--- config.mk ---
export PLATFORM = asap7
export DESIGN_NAME = uart_tx_arbiter
export DESIGN_NICKNAME = d
export VERILOG_FILES = /design/src/rtl/uart_arb_pkg.sv /design/src/rtl/uart_tx_arbiter_rr_picker.sv /design/src/rtl/uart_tx_arbiter.sv
export SDC_FILE = /design/constraint.sdc
export NUM_CORES = 1
export LEC_CHECK = 0
export BUFFER_PORTS_ARGS = -buffer_cell BUFx2_ASAP7_75t_R
export CORE_MARGIN = 1.2
export CORE_UTILIZATION = 48
export CORNER = BC
export DETAILED_ROUTE_END_ITERATION = 10
export HOLD_SLACK_MARGIN = 10.0
export PLACE_DENSITY = 0.79
export SYNTH_ARGS = -nofsm -noshare
export SYNTH_HDL_FRONTEND = slang
export SYNTH_SLANG_ARGS = --single-unit
--- constraint.sdc ---
# times in ps, capacitances in fF
create_clock -name clk -period 400 [get_ports clk]
set_input_delay 80 -clock clk [delete_from_list [all_inputs] [get_ports clk]]
set_output_delay 80 -clock clk [all_outputs]
set_load 10 [all_outputs]
--- src/rtl/uart_arb_pkg.sv ---
// uart_arb_pkg: shared state encoding, sizing helper and default widths for the UART TX arbiter.
package uart_arb_pkg;
  typedef enum logic {ST_IDLE = 1'b0, ST_XFER = 1'b1} state_e;
  function automatic int clog2(input int v);
    int r;
    r = 0;
    while ((1 << r) < v) r++;
    return (r < 1) ? 1 : r;
  endfunction
  localparam int N_REQ_DEF   = 4;
  localparam int MAX_LEN_DEF = 64;
  localparam int ID_W        = clog2(N_REQ_DEF);
  localparam int CNT_W       = clog2(MAX_LEN_DEF + 1);
endpackage

--- src/rtl/uart_tx_arbiter_rr_picker.sv ---
// rr_picker: combinational round-robin search upward from ptr_i+1 with wrap-around.
module rr_picker
  import uart_arb_pkg::*;
#(
  parameter int N_REQ = 4
) (
  input  logic [N_REQ-1:0]        req_i,
  input  logic [clog2(N_REQ)-1:0] ptr_i,
  output logic                    any_req_o,
  output logic [clog2(N_REQ)-1:0] pick_id_o
);
  localparam int IW = clog2(N_REQ);
  logic [IW-1:0] idx;
  // Walk offsets from farthest to nearest so the nearest valid requester wins.
  always_comb begin
    any_req_o = |req_i;
    pick_id_o = '0;
    idx = '0;
    for (int k = N_REQ; k >= 1; k--) begin
      idx = IW'((int'(ptr_i) + k) % N_REQ);
      pick_id_o = req_i[idx] ? idx : pick_id_o;
    end
  end
endmodule

--- src/rtl/uart_tx_arbiter.sv ---
// uart_tx_arbiter: packet-granular round-robin sharing of the UART TX FIFO write port.
module uart_tx_arbiter
  import uart_arb_pkg::*;
#(
  parameter int N_REQ   = 4,
  parameter int DBIT    = 8,
  parameter int MAX_LEN = 64
) (
  input  logic                    clk,
  input  logic                    rst_n,
  input  logic [N_REQ-1:0]        req_valid_i,
  input  logic [N_REQ*DBIT-1:0]   req_data_i,
  input  logic [N_REQ-1:0]        req_last_i,
  output logic [N_REQ-1:0]        req_ready_o,
  output logic [DBIT-1:0]         w_data_o,
  output logic                    wr_uart_o,
  input  logic                    tx_full_i,
  output logic                    busy_o,
  output logic [clog2(N_REQ)-1:0] grant_id_o,
  output logic                    pkt_done_o,
  output logic                    len_err_o,
  output logic [clog2(N_REQ)-1:0] err_id_o
);
  localparam int IW = clog2(N_REQ);
  localparam int CW = clog2(MAX_LEN + 1);
  state_e        state_q, state_d;
  logic [IW-1:0] grant_q, grant_d, ptr_q, ptr_d, err_q, err_d;
  logic [CW-1:0] cnt_q, cnt_d;
  logic          done_q, done_d, lerr_q, lerr_d;
  logic          any_req, xfer, accept, last, at_cap;
  logic [IW-1:0] pick_id;
  rr_picker #(.N_REQ(N_REQ)) u_pick (
    .req_i     (req_valid_i),
    .ptr_i     (ptr_q),
    .any_req_o (any_req),
    .pick_id_o (pick_id)
  );
  assign xfer        = state_q == ST_XFER;
  assign accept      = xfer & req_valid_i[grant_q] & ~tx_full_i;
  assign last        = req_last_i[grant_q];
  assign at_cap      = (cnt_q + CW'(1)) == CW'(MAX_LEN);
  assign busy_o      = xfer;
  assign wr_uart_o   = accept;
  assign req_ready_o = (xfer & ~tx_full_i) ? (N_REQ'(1) << grant_q) : '0;
  assign w_data_o    = xfer ? req_data_i[grant_q*DBIT +: DBIT] : '0;
  assign grant_id_o  = grant_q;
  assign pkt_done_o  = done_q;
  assign len_err_o   = lerr_q;
  assign err_id_o    = err_q;
  // A last byte at the cap counts as a normal completion, not a cut.
  always_comb begin
    state_d = state_q;
    grant_d = grant_q;
    ptr_d   = ptr_q;
    err_d   = err_q;
    cnt_d   = cnt_q;
    done_d  = 1'b0;
    lerr_d  = 1'b0;
    if (!xfer) begin
      if (any_req) begin
        state_d = ST_XFER;
        grant_d = pick_id;
        cnt_d   = '0;
      end
    end else if (accept) begin
      cnt_d = cnt_q + CW'(1);
      if (last | at_cap) begin
        state_d = ST_IDLE;
        ptr_d   = grant_q;
        done_d  = last;
        lerr_d  = ~last;
        err_d   = last ? err_q : grant_q;
      end
    end
  end
  always_ff @(posedge clk or negedge rst_n) begin
    if (!rst_n) begin
      state_q <= ST_IDLE;
      grant_q <= '0;
      ptr_q   <= IW'(N_REQ - 1);
      err_q   <= '0;
      cnt_q   <= '0;
      done_q  <= 1'b0;
      lerr_q  <= 1'b0;
    end else begin
      state_q <= state_d;
      grant_q <= grant_d;
      ptr_q   <= ptr_d;
      err_q   <= err_d;
      cnt_q   <= cnt_d;
      done_q  <= done_d;
      lerr_q  <= lerr_d;
    end
  end
endmodule

# After elaboration in Yosys (flattened, before gate mapping)
# Index checks and enable logic that the tools add are counted.
# op_classes
add_sub_neg	5
magnitude_cmp	5
n_eq_ne	2
n_shift	2
muxes	31
bitwise_logic	7
reduce_logical	6
# op_table
op	count
32-bit by 6-bit indexed part select with 8-bit output	1
7-bit two-way mux	3
1-bit two-way mux	16
2-bit by 3-bit < comparator with 1-bit output, second input constant	5
1-bit binary-select mux with 2-bit select	6
2-bit two-way mux	4
8-bit two-way mux	1
7-bit by 1-bit adder with 7-bit output, second input constant	1
7-bit == test, second input constant	1
2-bit by 1-bit adder with 2-bit output, second input constant	2
2-bit adder, second input constant	2
4-bit two-way mux	1
2-bit AND reduction	2
4-bit AND reduction	1
4-bit OR reduction	1
1-bit by 2-bit << shifter with 4-bit output, first input constant	1
1-bit bitwise AND	3
1-bit NOT	3
3-bit AND reduction	1
2-bit != test, second input constant	1
2-bit nonzero test	1
1-bit bitwise OR	1
# word_totals
reg_bits	16
output_inout_bits	20

# Depth between registers and ports, before layout
# Gate-level depths: netlist of the first run.
# logic_depth
word_depth	7
mapped_depth	7
ltp_nobuf	5

# Modules after synthesis
# From an unflattened synthesis of the first run, not the netlist that was laid out.
# unflattened
cells_unflattened	168
hier_area_um2	20.106
# by_module_without_submodules
module	instances	cells_per_inst	area_each_um2	seq_area_each_um2
uart_tx_arbiter	1	151	18.604	6.065
rr_picker	1	17	1.502	0.000

# Worst setup path after synthesis of the first run
# No wires, ideal clock.
# synth_timing
path_kind	register to output
start	register grant_q[0] (netlist: grant_id_o[0])
end	output w_data_o[1]
arrival_ps	178.5
required_ps	320.0
path_slack_ps	141.5
path_stages_with_launch	7
path_buffers	3
path_cell_list	DFFASRHQNx1 > BUFx6f > INVx2 > BUFx2 > BUFx2 > AO21x1 > OA211x2
# synth_via
elab_chain_len	2
# synth_rtl
element	line	rtl
start, declared	uart_tx_arbiter.sv:27	logic [IW-1:0] grant_q, grant_d, ptr_q, ptr_d, err_q, err_d;
start signal, assigned	uart_tx_arbiter.sv:87	grant_q <= grant_d;
32-bit by 6-bit indexed part select with 8-bit output	uart_tx_arbiter.sv:45	assign w_data_o = xfer ? req_data_i[grant_q*DBIT +: DBIT] : '0;
8-bit two-way mux	uart_tx_arbiter.sv:45	
end, declared	uart_tx_arbiter.sv:15	output logic [DBIT-1:0] w_data_o,
# Every way passes these cells.

# Worst setup path in the final report of the first run
# layout_timing
start	register grant_q[1] (netlist: grant_id_o[1])
end	output wr_uart_o
# layout_via
elab_chain_len	4
# layout_rtl
element	line	rtl
1-bit binary-select mux with 2-bit select	uart_tx_arbiter.sv:39	assign accept = xfer & req_valid_i[grant_q] & ~tx_full_i;
1-bit two-way mux (implied by the code)	uart_tx_arbiter.sv:39	
1-bit bitwise AND (2 in a row)	uart_tx_arbiter.sv:39	
end, declared	uart_tx_arbiter.sv:16	output logic wr_uart_o,
# Every way passes these cells. The select of a mux whose other input is x is not followed.

==> results of run 1 <==
power breakdown:
group	switching, mW	total, mW	internal (mW)
registers	0.0255	0.0929	0.0674
logic	0.234	0.388	0.153
clock network	0.0191	0.0405	0.0214
total	0.279	0.521	0.242
state kept, by name, summed over array words and instances, names as in the netlist:
register / flops
grant_id_o: 2
ptr_q: 2
cnt_q: 7
err_id_o: 2
busy_o: 1
pkt_done_o: 1
len_err_o: 1
stage by stage:
stage	worst slack, ps	hold WS (ps)	instance area, µm²	power [mW]
after floorplan	141	44.4	21.2	0.447
after global placement	106	48.0	25.8	0.482
after detailed placement	103	47.6	25.8	0.483
after CTS	66.0	48.6	26.2	0.523
after global routing	55.6	49.7	26.2	0.540
final	65.6	49.6	26.2	0.521
cells by family after synthesis:
| group | after synthesis |
|---|---|
| and+or+nand+nor | 57 |
| other | 1 |
| DFF | 16 |
| buffers and inverters | 33 |
| AOI/OAI and AO/OA | 63 |
metal layers:
layer / GRT usage [%] / share of wire [%]
M5: 4.02 / 10
M4: 3.60 / 12
M3: 13.1 / 44
M7: 0 / 0
M2: 13.6 / 33
M6: 0 / 0
worst max-delay path, delay by kind of cell (launching register included):
kind | cells | cell delay [ps]
flip-flops | 1 | 72
buffers and inverters | 2 | 77
AO/OA/AOI/OAI | 1 | 37
AND/OR/NAND/NOR | 1 | 31
cell usage after synthesis, drive strengths merged:
master      n
TIEHI       1
AND4        1
AND3        5
OR2        10
AOI22       2
NOR2        7
OA211      14
OR5         1
NAND2       5
BUF        12
OR4         1
AOI221      1
AO21       30
NOR3        1
AOI21       3
OA21        5
OAI21       3
OR3         2
OAI22       2
AO221       1
DFFASRHQN  16
AND2       24
INV        21
AO22        2
worst min-delay path by stage:
stage,from,to,slack (ps),cells after the start
3_5_place_dp,ptr_q[1],ptr_q[1],48,1
4_1_cts,ptr_q[1],ptr_q[1],49,1
2_1_floorplan,ptr_q[1],ptr_q[1],44,1
6_report,ptr_q[1],ptr_q[1],50,1
5_1_grt,rst_n,cnt_q[3],50,1
3_3_place_gp,ptr_q[1],ptr_q[1],48,1
layout make-up:
cell class                      instances  share of cell area, %
Tap cell                               46                   5.12
Timing Repair Buffer                   63                   17.6
Inverter                               21                   3.56
Sequential cell                        16                   23.1
Tie cell                               16                   2.67
Multi-Input combinational cell        120                   46.4
Clock buffer                            4                   1.50
==> results.md, run 1 <==
* TritonCTS clock tree: built
* Sequential standard cell area at 6.07 µm²
* Top post-synthesis cells by area: DFFASRHQNx1, AO21x1, AND2x2
* Max Clk Rate at roughly 3.0 GHz
* Worst skew pair latency at 32 ps
* Mapped Area at 20.5 µm²
* GRT Total Usage at 6.94%
* Initial Util at between 50% and 60%
* Compound-gate portion of the synthesized area at 32.9%
* Clock H-tree levels at 1
* CP Capture Type: output port
* Startpoint types: flop
* Worst-margin pin slew at 72.2 ps
* Most frequent cells in the layout: BUFx2, AO21x1, AND2x2
* Critical-path top delay cell: DFFASRHQNx1
* R2R setup slack at around 150 ps
* Largest net degree at the start of global routing at 27
* First-pass GRT wire length at 708 µm
* Final min period at 334 ps
* Vias after detailed routing at between 1500 and 2000
* Core ar. at ~40 µm²
* RSZ-0062 raised after global routing: false
* Vias in the first global route at 1644
* Simple-Gate Fraction of Synth Area at 26.5%
* Post-synthesis adder-cell area fraction at 0%
* Die area at 79.8 µm²
* Critical path destination: wr_uart_o
* Utilization after layout at approximately 65%
* Top cell type by total area after synthesis: DFFASRHQNx1
* Worst vdd ir at approximately 6.6 mV
* IO buf count at 62
* CP Data Required Time at 320 ps
* Leakage at 14.6 nW
* Number of synthesized register bits at 16
* Yosys warnings at 1
* FF-to-FF path depth at 5
* Die Ht at approximately 8.9 µm
* CP peak stage delay at 72 ps
* WS Path Type: reg2out
* Hold Vio Cnt, Final at 0
* Hpwl dp at 368 µm
* Max-Slew Margin vs Limit at 77.4%
* # fillers at 242
* Rows at 23
* # setup viols final at 0
* Die W at 8.94 µm
* WL M4 at 54 µm
* CP max FO at 17
* Drt first pass iters at 3
* Syn Area/Cell at 0.121 µm²
* Clk slew on worst S/H paths at 21 ps
* I/O Pins at 63
* TritonCTS Buffers at 3
* Non-Filler Instances at roughly 290
* Area of the multi-input gates at about 12 µm²
* Placed Cells at 282
* Worst hold-check path type: reg2reg
* Detail Route M3 WL at 195 µm
* DR iter-0 viols at 22
* Remaining Overflow, GRT at 0
* Final wirelength at 440 µm
* Post-synth top area share at 29.6%
* CP Data Arrival Time at around 250 ps
* Share of cells above drive strength 1 at 53.8%
* CP cell instances: INVx1, AND2x2, AO22x2, BUFx2
* Sequential fraction of the synthesis area at 29.6%
* CTS Sinks at 16
* Post-DRT Antenna Nets at 0
* Root Driver: BUFx2
* XOR/XNOR share of the synthesized area at 0%
* Post-DR vias/cell at 5.96
* Diodes inserted at 0
* Setup TNS at 0 ps
* Ratio of final minimum period to clock period at 83.6%
* Crit. Startpoint: grant_id_o[1]
* Hold_buf cts at 0
* Largest family of logic cells by synthesized area: compound AO/OA/AOI/OAI gates
* Max-cap viol count at 0
* RePlAce Congestion at 0.494
* Final #Nets at roughly 280
* Pwr Density at 19900 nW/µm²
* Avg WL per Cell at 1.54 µm
* Fin. max-slew vios at 0
* Status: finished clean
* Skew final at 2.73 ps
* Max Root-Sink Buffers at 2
* Unique masters post-synth at 32
* Setup repair bufs after CTS at 0
* Critical R2R Launch: grant_id_o[1]
* Post-route DRC at 0
* Area Overhead vs Synth at 27.8%
* CTS resizes at 0
* Commonest non-fill, non-tap cell in the layout: BUFx2
* Post-synthesis cell count at 170
* Reg2reg end: ptr_q[0]
* M2 Routed Length at 145 µm
Note: power is estimated with default switching activity, not from simulation.
==> run 2: changes to the inputs <==
- clock period: 400 -> 310 ps (I/O delays scaled with it)
==> results.md, run 2 (synthesized netlist as in run 1, its figures left out) <==
* Die W at 8.94 µm (unchanged)
* Max-Slew Margin vs Limit at 81.3% (+3.8 points)
* Rows at 23 (unchanged)
* Area Overhead vs Synth at 29.2%
* Hold_buf cts at 0 (unchanged)
* Vias after detailed routing at 1789 (+5.0%)
* CP max FO at 14 (-3)
* Remaining Overflow, GRT at 0 (unchanged)
* WS Path Type: reg2out
* Post-DRT Antenna Nets at 0 (unchanged)
* Final min period at 295 ps
* Share of cells above drive strength 1 at 54.3% (+0.57 points)
* M2 Routed Length at 157 µm (+8.3%)
* Sw Ratio at 53.2% (-0.33 points)
* Crit. Startpoint: grant_id_o[0]
* CTS Sinks at 16 (unchanged)
* CP Data Required Time at 248 ps (-72 ps)
* Largest net degree at the start of global routing at 24 (-11%)
* Total power at 684 µW (+31%)
* Post-route DRC at 0 (unchanged)
* Clock H-tree levels at 1 (unchanged)
* Max-cap viol count at 0 (unchanged)
* Hold Vio Cnt, Final at 0 (unchanged)
* Critical R2R Launch: grant_id_o[0]
* Setup TNS at 0 ps (unchanged)
* Final wirelength at 458 µm (+4.1%)
* R2R setup slack at 87 ps (-62 ps)
* Max Clk Rate at 3.39 GHz
* DP Area at 26.1 µm² (+1.0%)
* CP Capture Type: output port
* I/O Pins at 63 (unchanged)
* Detail Route M3 WL at 194 µm (-0.51%)
* Reg2reg end: ptr_q[1]
* Reg power frac at 17.8% (about the same)
* Worst skew pair latency at 33 ps (about the same)
* Fin. max-slew vios at 0 (unchanged)
* Largest register FFs at 7 (unchanged)
* Worst hold-check path type: in2async
* Final #Nets at 287 (+1.1%)
* Diodes inserted at 0 (unchanged)
* Initial Util at 50.9% (unchanged)
* RePlAce Congestion at 0.491 (-0.59%)
* Psw at 364 µW (+30%)
* FF-to-FF path depth at 5 (unchanged)
* First-pass GRT wire length at 748 µm (+5.6%)
* Skew final at 3.20 ps (+0.470 ps)
* Critical path destination: w_data_o[1]
* Drt first pass iters at 2 (-1)
* Post-DR vias/cell at 6.19 (+3.9%)
* Pint at 320 µW (+32%)
* # setup viols final at 0 (unchanged)
* Commonest non-fill, non-tap cell in the layout: BUFx2
* Startpoint types: flop
* CP Data Arrival Time at 233 ps (-21 ps)
* DR iter-0 viols at 29 (+32%)
* Clk slew on worst S/H paths at 22 ps (about the same)
* Most flops, register: cnt_q
* Leakage at 14.8 nW (+1.6%)
* Ratio of final minimum period to clock period at 95.3%
* TritonCTS Buffers at 3 (unchanged)
* Hpwl dp at 377 µm (+2.4%)
* Worst vdd ir at 8.58 mV (+30%)
* GRT Total Usage at 7.21% (+0.27 points)
* Clk pwr share at 7.8% (about the same)
* Max Root-Sink Buffers at 2 (unchanged)
* RSZ-0062 raised after global routing: false
* Pwr Density at 25800 nW/µm² (+30%)
* Core ar. at 40.2 µm² (unchanged)
* Status: finished clean
* WL M4 at 54 µm (unchanged)
* Vias in the first global route at 1698 (+3.3%)
* TritonCTS clock tree: built
* Die area at 79.8 µm² (unchanged)
* Most frequent cells in the layout: BUFx2, AO21x1, AND2x2
* Die Ht at 8.94 µm (unchanged)
* IO buf count at 62 (unchanged)
* Root Driver: BUFx2
* WHS at 31.6 ps (-18.0 ps)
* Worst-margin pin slew at 59.9 ps (-12.2 ps)
* Comb pwr share at 74.5% (about the same)
* Final instance area at 26.5 µm² (+1.1%)
* Avg WL per Cell at 1.58 µm (+3.0%)
## run 2: per-stage QoR
step,worst slack (ps),std cells,utilization [%]
2_1_floorplan,69.5,185,-
3_3_place_gp,52.0,285,64.8
3_5_place_dp,48.9,285,64.8
4_1_cts,9.42,289,65.8
5_1_grt,5.95,289,65.8
6_report,14.7,289,65.8
## run 2: critical path, cell delays in order (launching register included)
cell and delay [ps]:
DFFASRHQNx1 65, BUFx3 31, AND2x2 20, AO21x1 15
OR2x2 15, OA211x2 24, BUFx2 26
## run 2: how the worst min path moves through the flow
stage                     slack [ps]  endpoint     start
after floorplan                   36  ptr_q[0]     rst_n
after global placement            48  ptr_q[1]  ptr_q[1]
after detailed placement          48  ptr_q[1]  ptr_q[1]
after CTS                         32  cnt_q[2]     rst_n
after global routing              31  cnt_q[3]     rst_n
final                             32  cnt_q[2]     rst_n
## run 2: area by class of cell
class	instances	area, µm²
timing repair buffer	66	4.87
inverter	21	0.948
multi-input combinational	120	12.2
fill	254	13.8
sequential	16	6.07
clock buffer	4	0.394
tie	16	0.700
tap	46	1.34
## run 2: power groups by stage
stage	combinational [mW]	clock [mW]	sequential [mW]
4_1_cts	0.511	0.0537	0.121
5_1_grt	0.529	0.0564	0.124
2_1_floorplan	0.470	0	0.107
3_5_place_dp	0.510	0	0.123
3_3_place_gp	0.509	0	0.123
6_report	0.510	0.0531	0.122
## run 2: what timing repair did
action	CTS	global route
endpoints found under the setup margin	0	1
setup buffers	0	0
resized for setup	0	1
## run 2: per-layer routing
metal | up-vias | GRT usage [%] | part of all wire [%]
M7 | - | 0 | 0
M2 | 914 | 14.5 | 34
M4 | 52 | 3.49 | 12
M6 | 0 | 0 | 0
M3 | 115 | 13.0 | 42
M1 | 706 | - | -
M5 | 2 | 4.78 | 11
==> run 3: changes to the inputs <==
- ABC_AREA: unset -> 1
- PLACE_DENSITY: 0.79 -> 0.78
==> results.md, run 3 <==
* Syn Area/Cell at 0.122 µm² (+0.83%)
* WS Path Type: reg2out
* Prevailing post-synth register cell: DFFASRHQNx1
* Post-DRT Antenna Nets at 0 (unchanged)
* CTS Sinks at 16 (unchanged)
* Top post-synthesis cells by area: DFFASRHQNx1, NAND2x1, AO22x1
* Remaining Overflow, GRT at 0 (unchanged)
* Fin. max-slew vios at 0 (unchanged)
* CP Data Required Time at 248 ps (about the same)
* CP max FO at 9 (-5)
* Largest net degree at the start of global routing at 17 (-29%)
* Unique masters post-synth at 27 (-16%)
* RSZ-0062 raised after global routing: false
* Clk slew on worst S/H paths at 20 ps (-2 ps)
* Share of cells above drive strength 1 at 37.8% (-16 points)
* Drt first pass iters at 4 (+2)
* Clock H-tree levels at 1 (unchanged)
* Setup TNS at 0 ps (unchanged)
* Final #Nets at 295 (+2.8%)
* Critical R2R Launch: grant_id_o[0]
* FF-to-FF path depth at 8 (+3)
* Total power at 795 µW (+16%)
* Crit path max-delay family: flip-flops
* # setup viols final at 0 (unchanged)
* CP Capture Type: output port
* Final min period at 282 ps (-13.2 ps)
* Top cell type by total area after synthesis: DFFASRHQNx1
* Hpwl dp at 389 µm (+3.2%)
* Root Driver: BUFx2
* Most frequent cells in the layout: BUFx2, NAND2x1, INVx1
* RePlAce Congestion at 0.578 (+18%)
* TritonCTS clock tree: built
* Worst skew pair latency at 32 ps (about the same)
* Number of synthesized register bits at 16 (unchanged)
* Leakage at 14.3 nW (-3.6%)
* Worst-margin pin slew at 75.7 ps (+15.8 ps)
* Vias after detailed routing at 1744 (-2.5%)
* R2R setup slack at 68 ps (-19 ps)
* CP peak stage delay at 67 ps (about the same)
* Post-synth top area share at 28.7% (-0.92 points)
* Critical-path top delay cell: DFFASRHQNx1
* IO buf count at 62 (unchanged)
* Post-route DRC at 0 (unchanged)
* Area Overhead vs Synth at 31.3%
* Critical path depth in cells at 5 (-1)
* Die area at 81.7 µm² (+2.3%)
* CP cell instances: NAND2x1, INVx1, AO22x1, OA21x2, BUFx2
* Max Clk Rate at 3.54 GHz (+4.7%)
* Hold Vio Cnt, Final at 0 (unchanged)
* Most numerous cell in the Yosys netlist: NAND2x1
* Worst vdd ir at 4.38 mV (-49%)
* Max-cap viol count at 0 (unchanged)
* Vias in the first global route at 1690 (-0.47%)
* Yosys warnings at 1 (unchanged)
* Pwr Density at 28600 nW/µm² (+11%)
* Buffers & Inverters on Critical Path at 2 (unchanged)
* Ratio of final minimum period to clock period at 91.0% (-4.3 points)
* Final wirelength at 459 µm (+0.22%)
* Post-synthesis cell count at 174 (+2.4%)
* Commonest cells in the netlist: NAND2x1, INVx1, AO22x1, DFFASRHQNx1
* Mapped Area at 21.2 µm² (+3.2%)
* Setup repair bufs after CTS at 0 (unchanged)
* Die Ht at 9.04 µm (+1.2%)
* Worst hold-check path type: in2async
* DR iter-0 viols at 12 (-59%)
* Skew final at 2.38 ps (-0.816 ps)
* Startpoint types: flop
* Initial Util at 49.6% (-1.4 points)
* Largest register FFs at 7 (unchanged)
* Diodes inserted at 0 (unchanged)
* Hold_buf cts at 0 (unchanged)
* CTS resizes at 0 (unchanged)
* Fraction of registers with async set/reset at 100% (unchanged)
* Post-DR vias/cell at 5.83 (-5.8%)
* Non-Filler Instances at 299 (+3.5%)
* Status: finished clean
* Max Root-Sink Buffers at 2 (unchanged)
* TritonCTS Buffers at 3 (unchanged)
* Max-Slew Margin vs Limit at 76.3% (-4.9 points)
* Sequential fraction of the synthesis area at 28.7% (-0.92 points)
* Die W at 9.04 µm (+1.2%)
* Avg WL per Cell at 1.54 µm (-3.1%)
* Core ar. at 42.7 µm² (+6.1%)
* Reg2reg end: err_id_o[1]
* I/O Pins at 63 (unchanged)
* Most flops, register: cnt_q
* GRT Total Usage at 6.97% (-0.24 points)
* Rows at 24 (+4.3%)
* First-pass GRT wire length at 730 µm (-2.4%)
* Placed Cells at 295 (+3.5%)
* CP Data Arrival Time at 220 ps (-13 ps)
* Commonest non-fill, non-tap cell in the layout: BUFx2
## run 3: how the worst max path moves through the flow
stage                        endpoint           from  slack [ps]
final                     w_data_o[5]  grant_id_o[0]          28
after global routing      w_data_o[5]  grant_id_o[0]          16
after CTS                 w_data_o[4]  grant_id_o[0]          26
after detailed placement  w_data_o[4]  grant_id_o[0]          65
after global placement    w_data_o[4]  grant_id_o[0]          66
after floorplan             wr_uart_o  grant_id_o[0]          61
## run 3: area by class of cell
class | instances | area, µm²
clock buffers | 4 | 0.394
flip-flops and latches | 16 | 6.07
inverters | 25 | 1.20
fillers | 265 | 14.9
tie cells | 16 | 0.700
repair buffers | 63 | 4.61
multi-input cells | 127 | 13.4
well taps | 48 | 1.40
## run 3: power breakdown
part | internal, mW | switching [mW]
logic | 0.209 | 0.393
registers | 0.0999 | 0.0414
clock network | 0.0275 | 0.0244
## run 3: stage by stage
step                util (%)  worst slack [ps]  hold WS [ps]  cell area (µm²)
floorplan                  -              60.7          36.2             21.8
global placement        64.1              65.8          37.9             27.4
detailed placement      64.1              64.5          38.6             27.4
CTS                     65.1              26.2          32.9             27.8
global route            65.1              15.8          32.1             27.8
finish                  65.1              27.9          32.5             27.8
## run 3: kinds of logic after synthesis
logic type                Yosys count  synth area share, %
DFF                                16                 28.7
xor gates and xnor gates            3                 2.27
buffers and inverters              30                 7.72
and+or+nand+nor                    68                 29.8
other                               1                0.207
AOI/OAI and AO/OA                  56                 31.3
## run 3: worst register-to-register path, stage by stage, from the launching register on
cell and delay (ps):
DFFASRHQNx1 67, NOR2x1 37, NAND2x1 19, OAI21x1 12
OAI21x1 15, BUFx3 27, NOR2x2 22, AND2x4 22
OAI21x1 9
## run 3: routing by layer
metal,routed length (µm),up-vias,share of wire [%],global-route usage [%]
M1,-,716,-,-
M2,174,909,38,16.0
M3,193,99,42,13.1
M4,68,20,15,2.38
M5,22,0,4.8,2.54
M6,0,0,0,0
M7,0,-,0,0
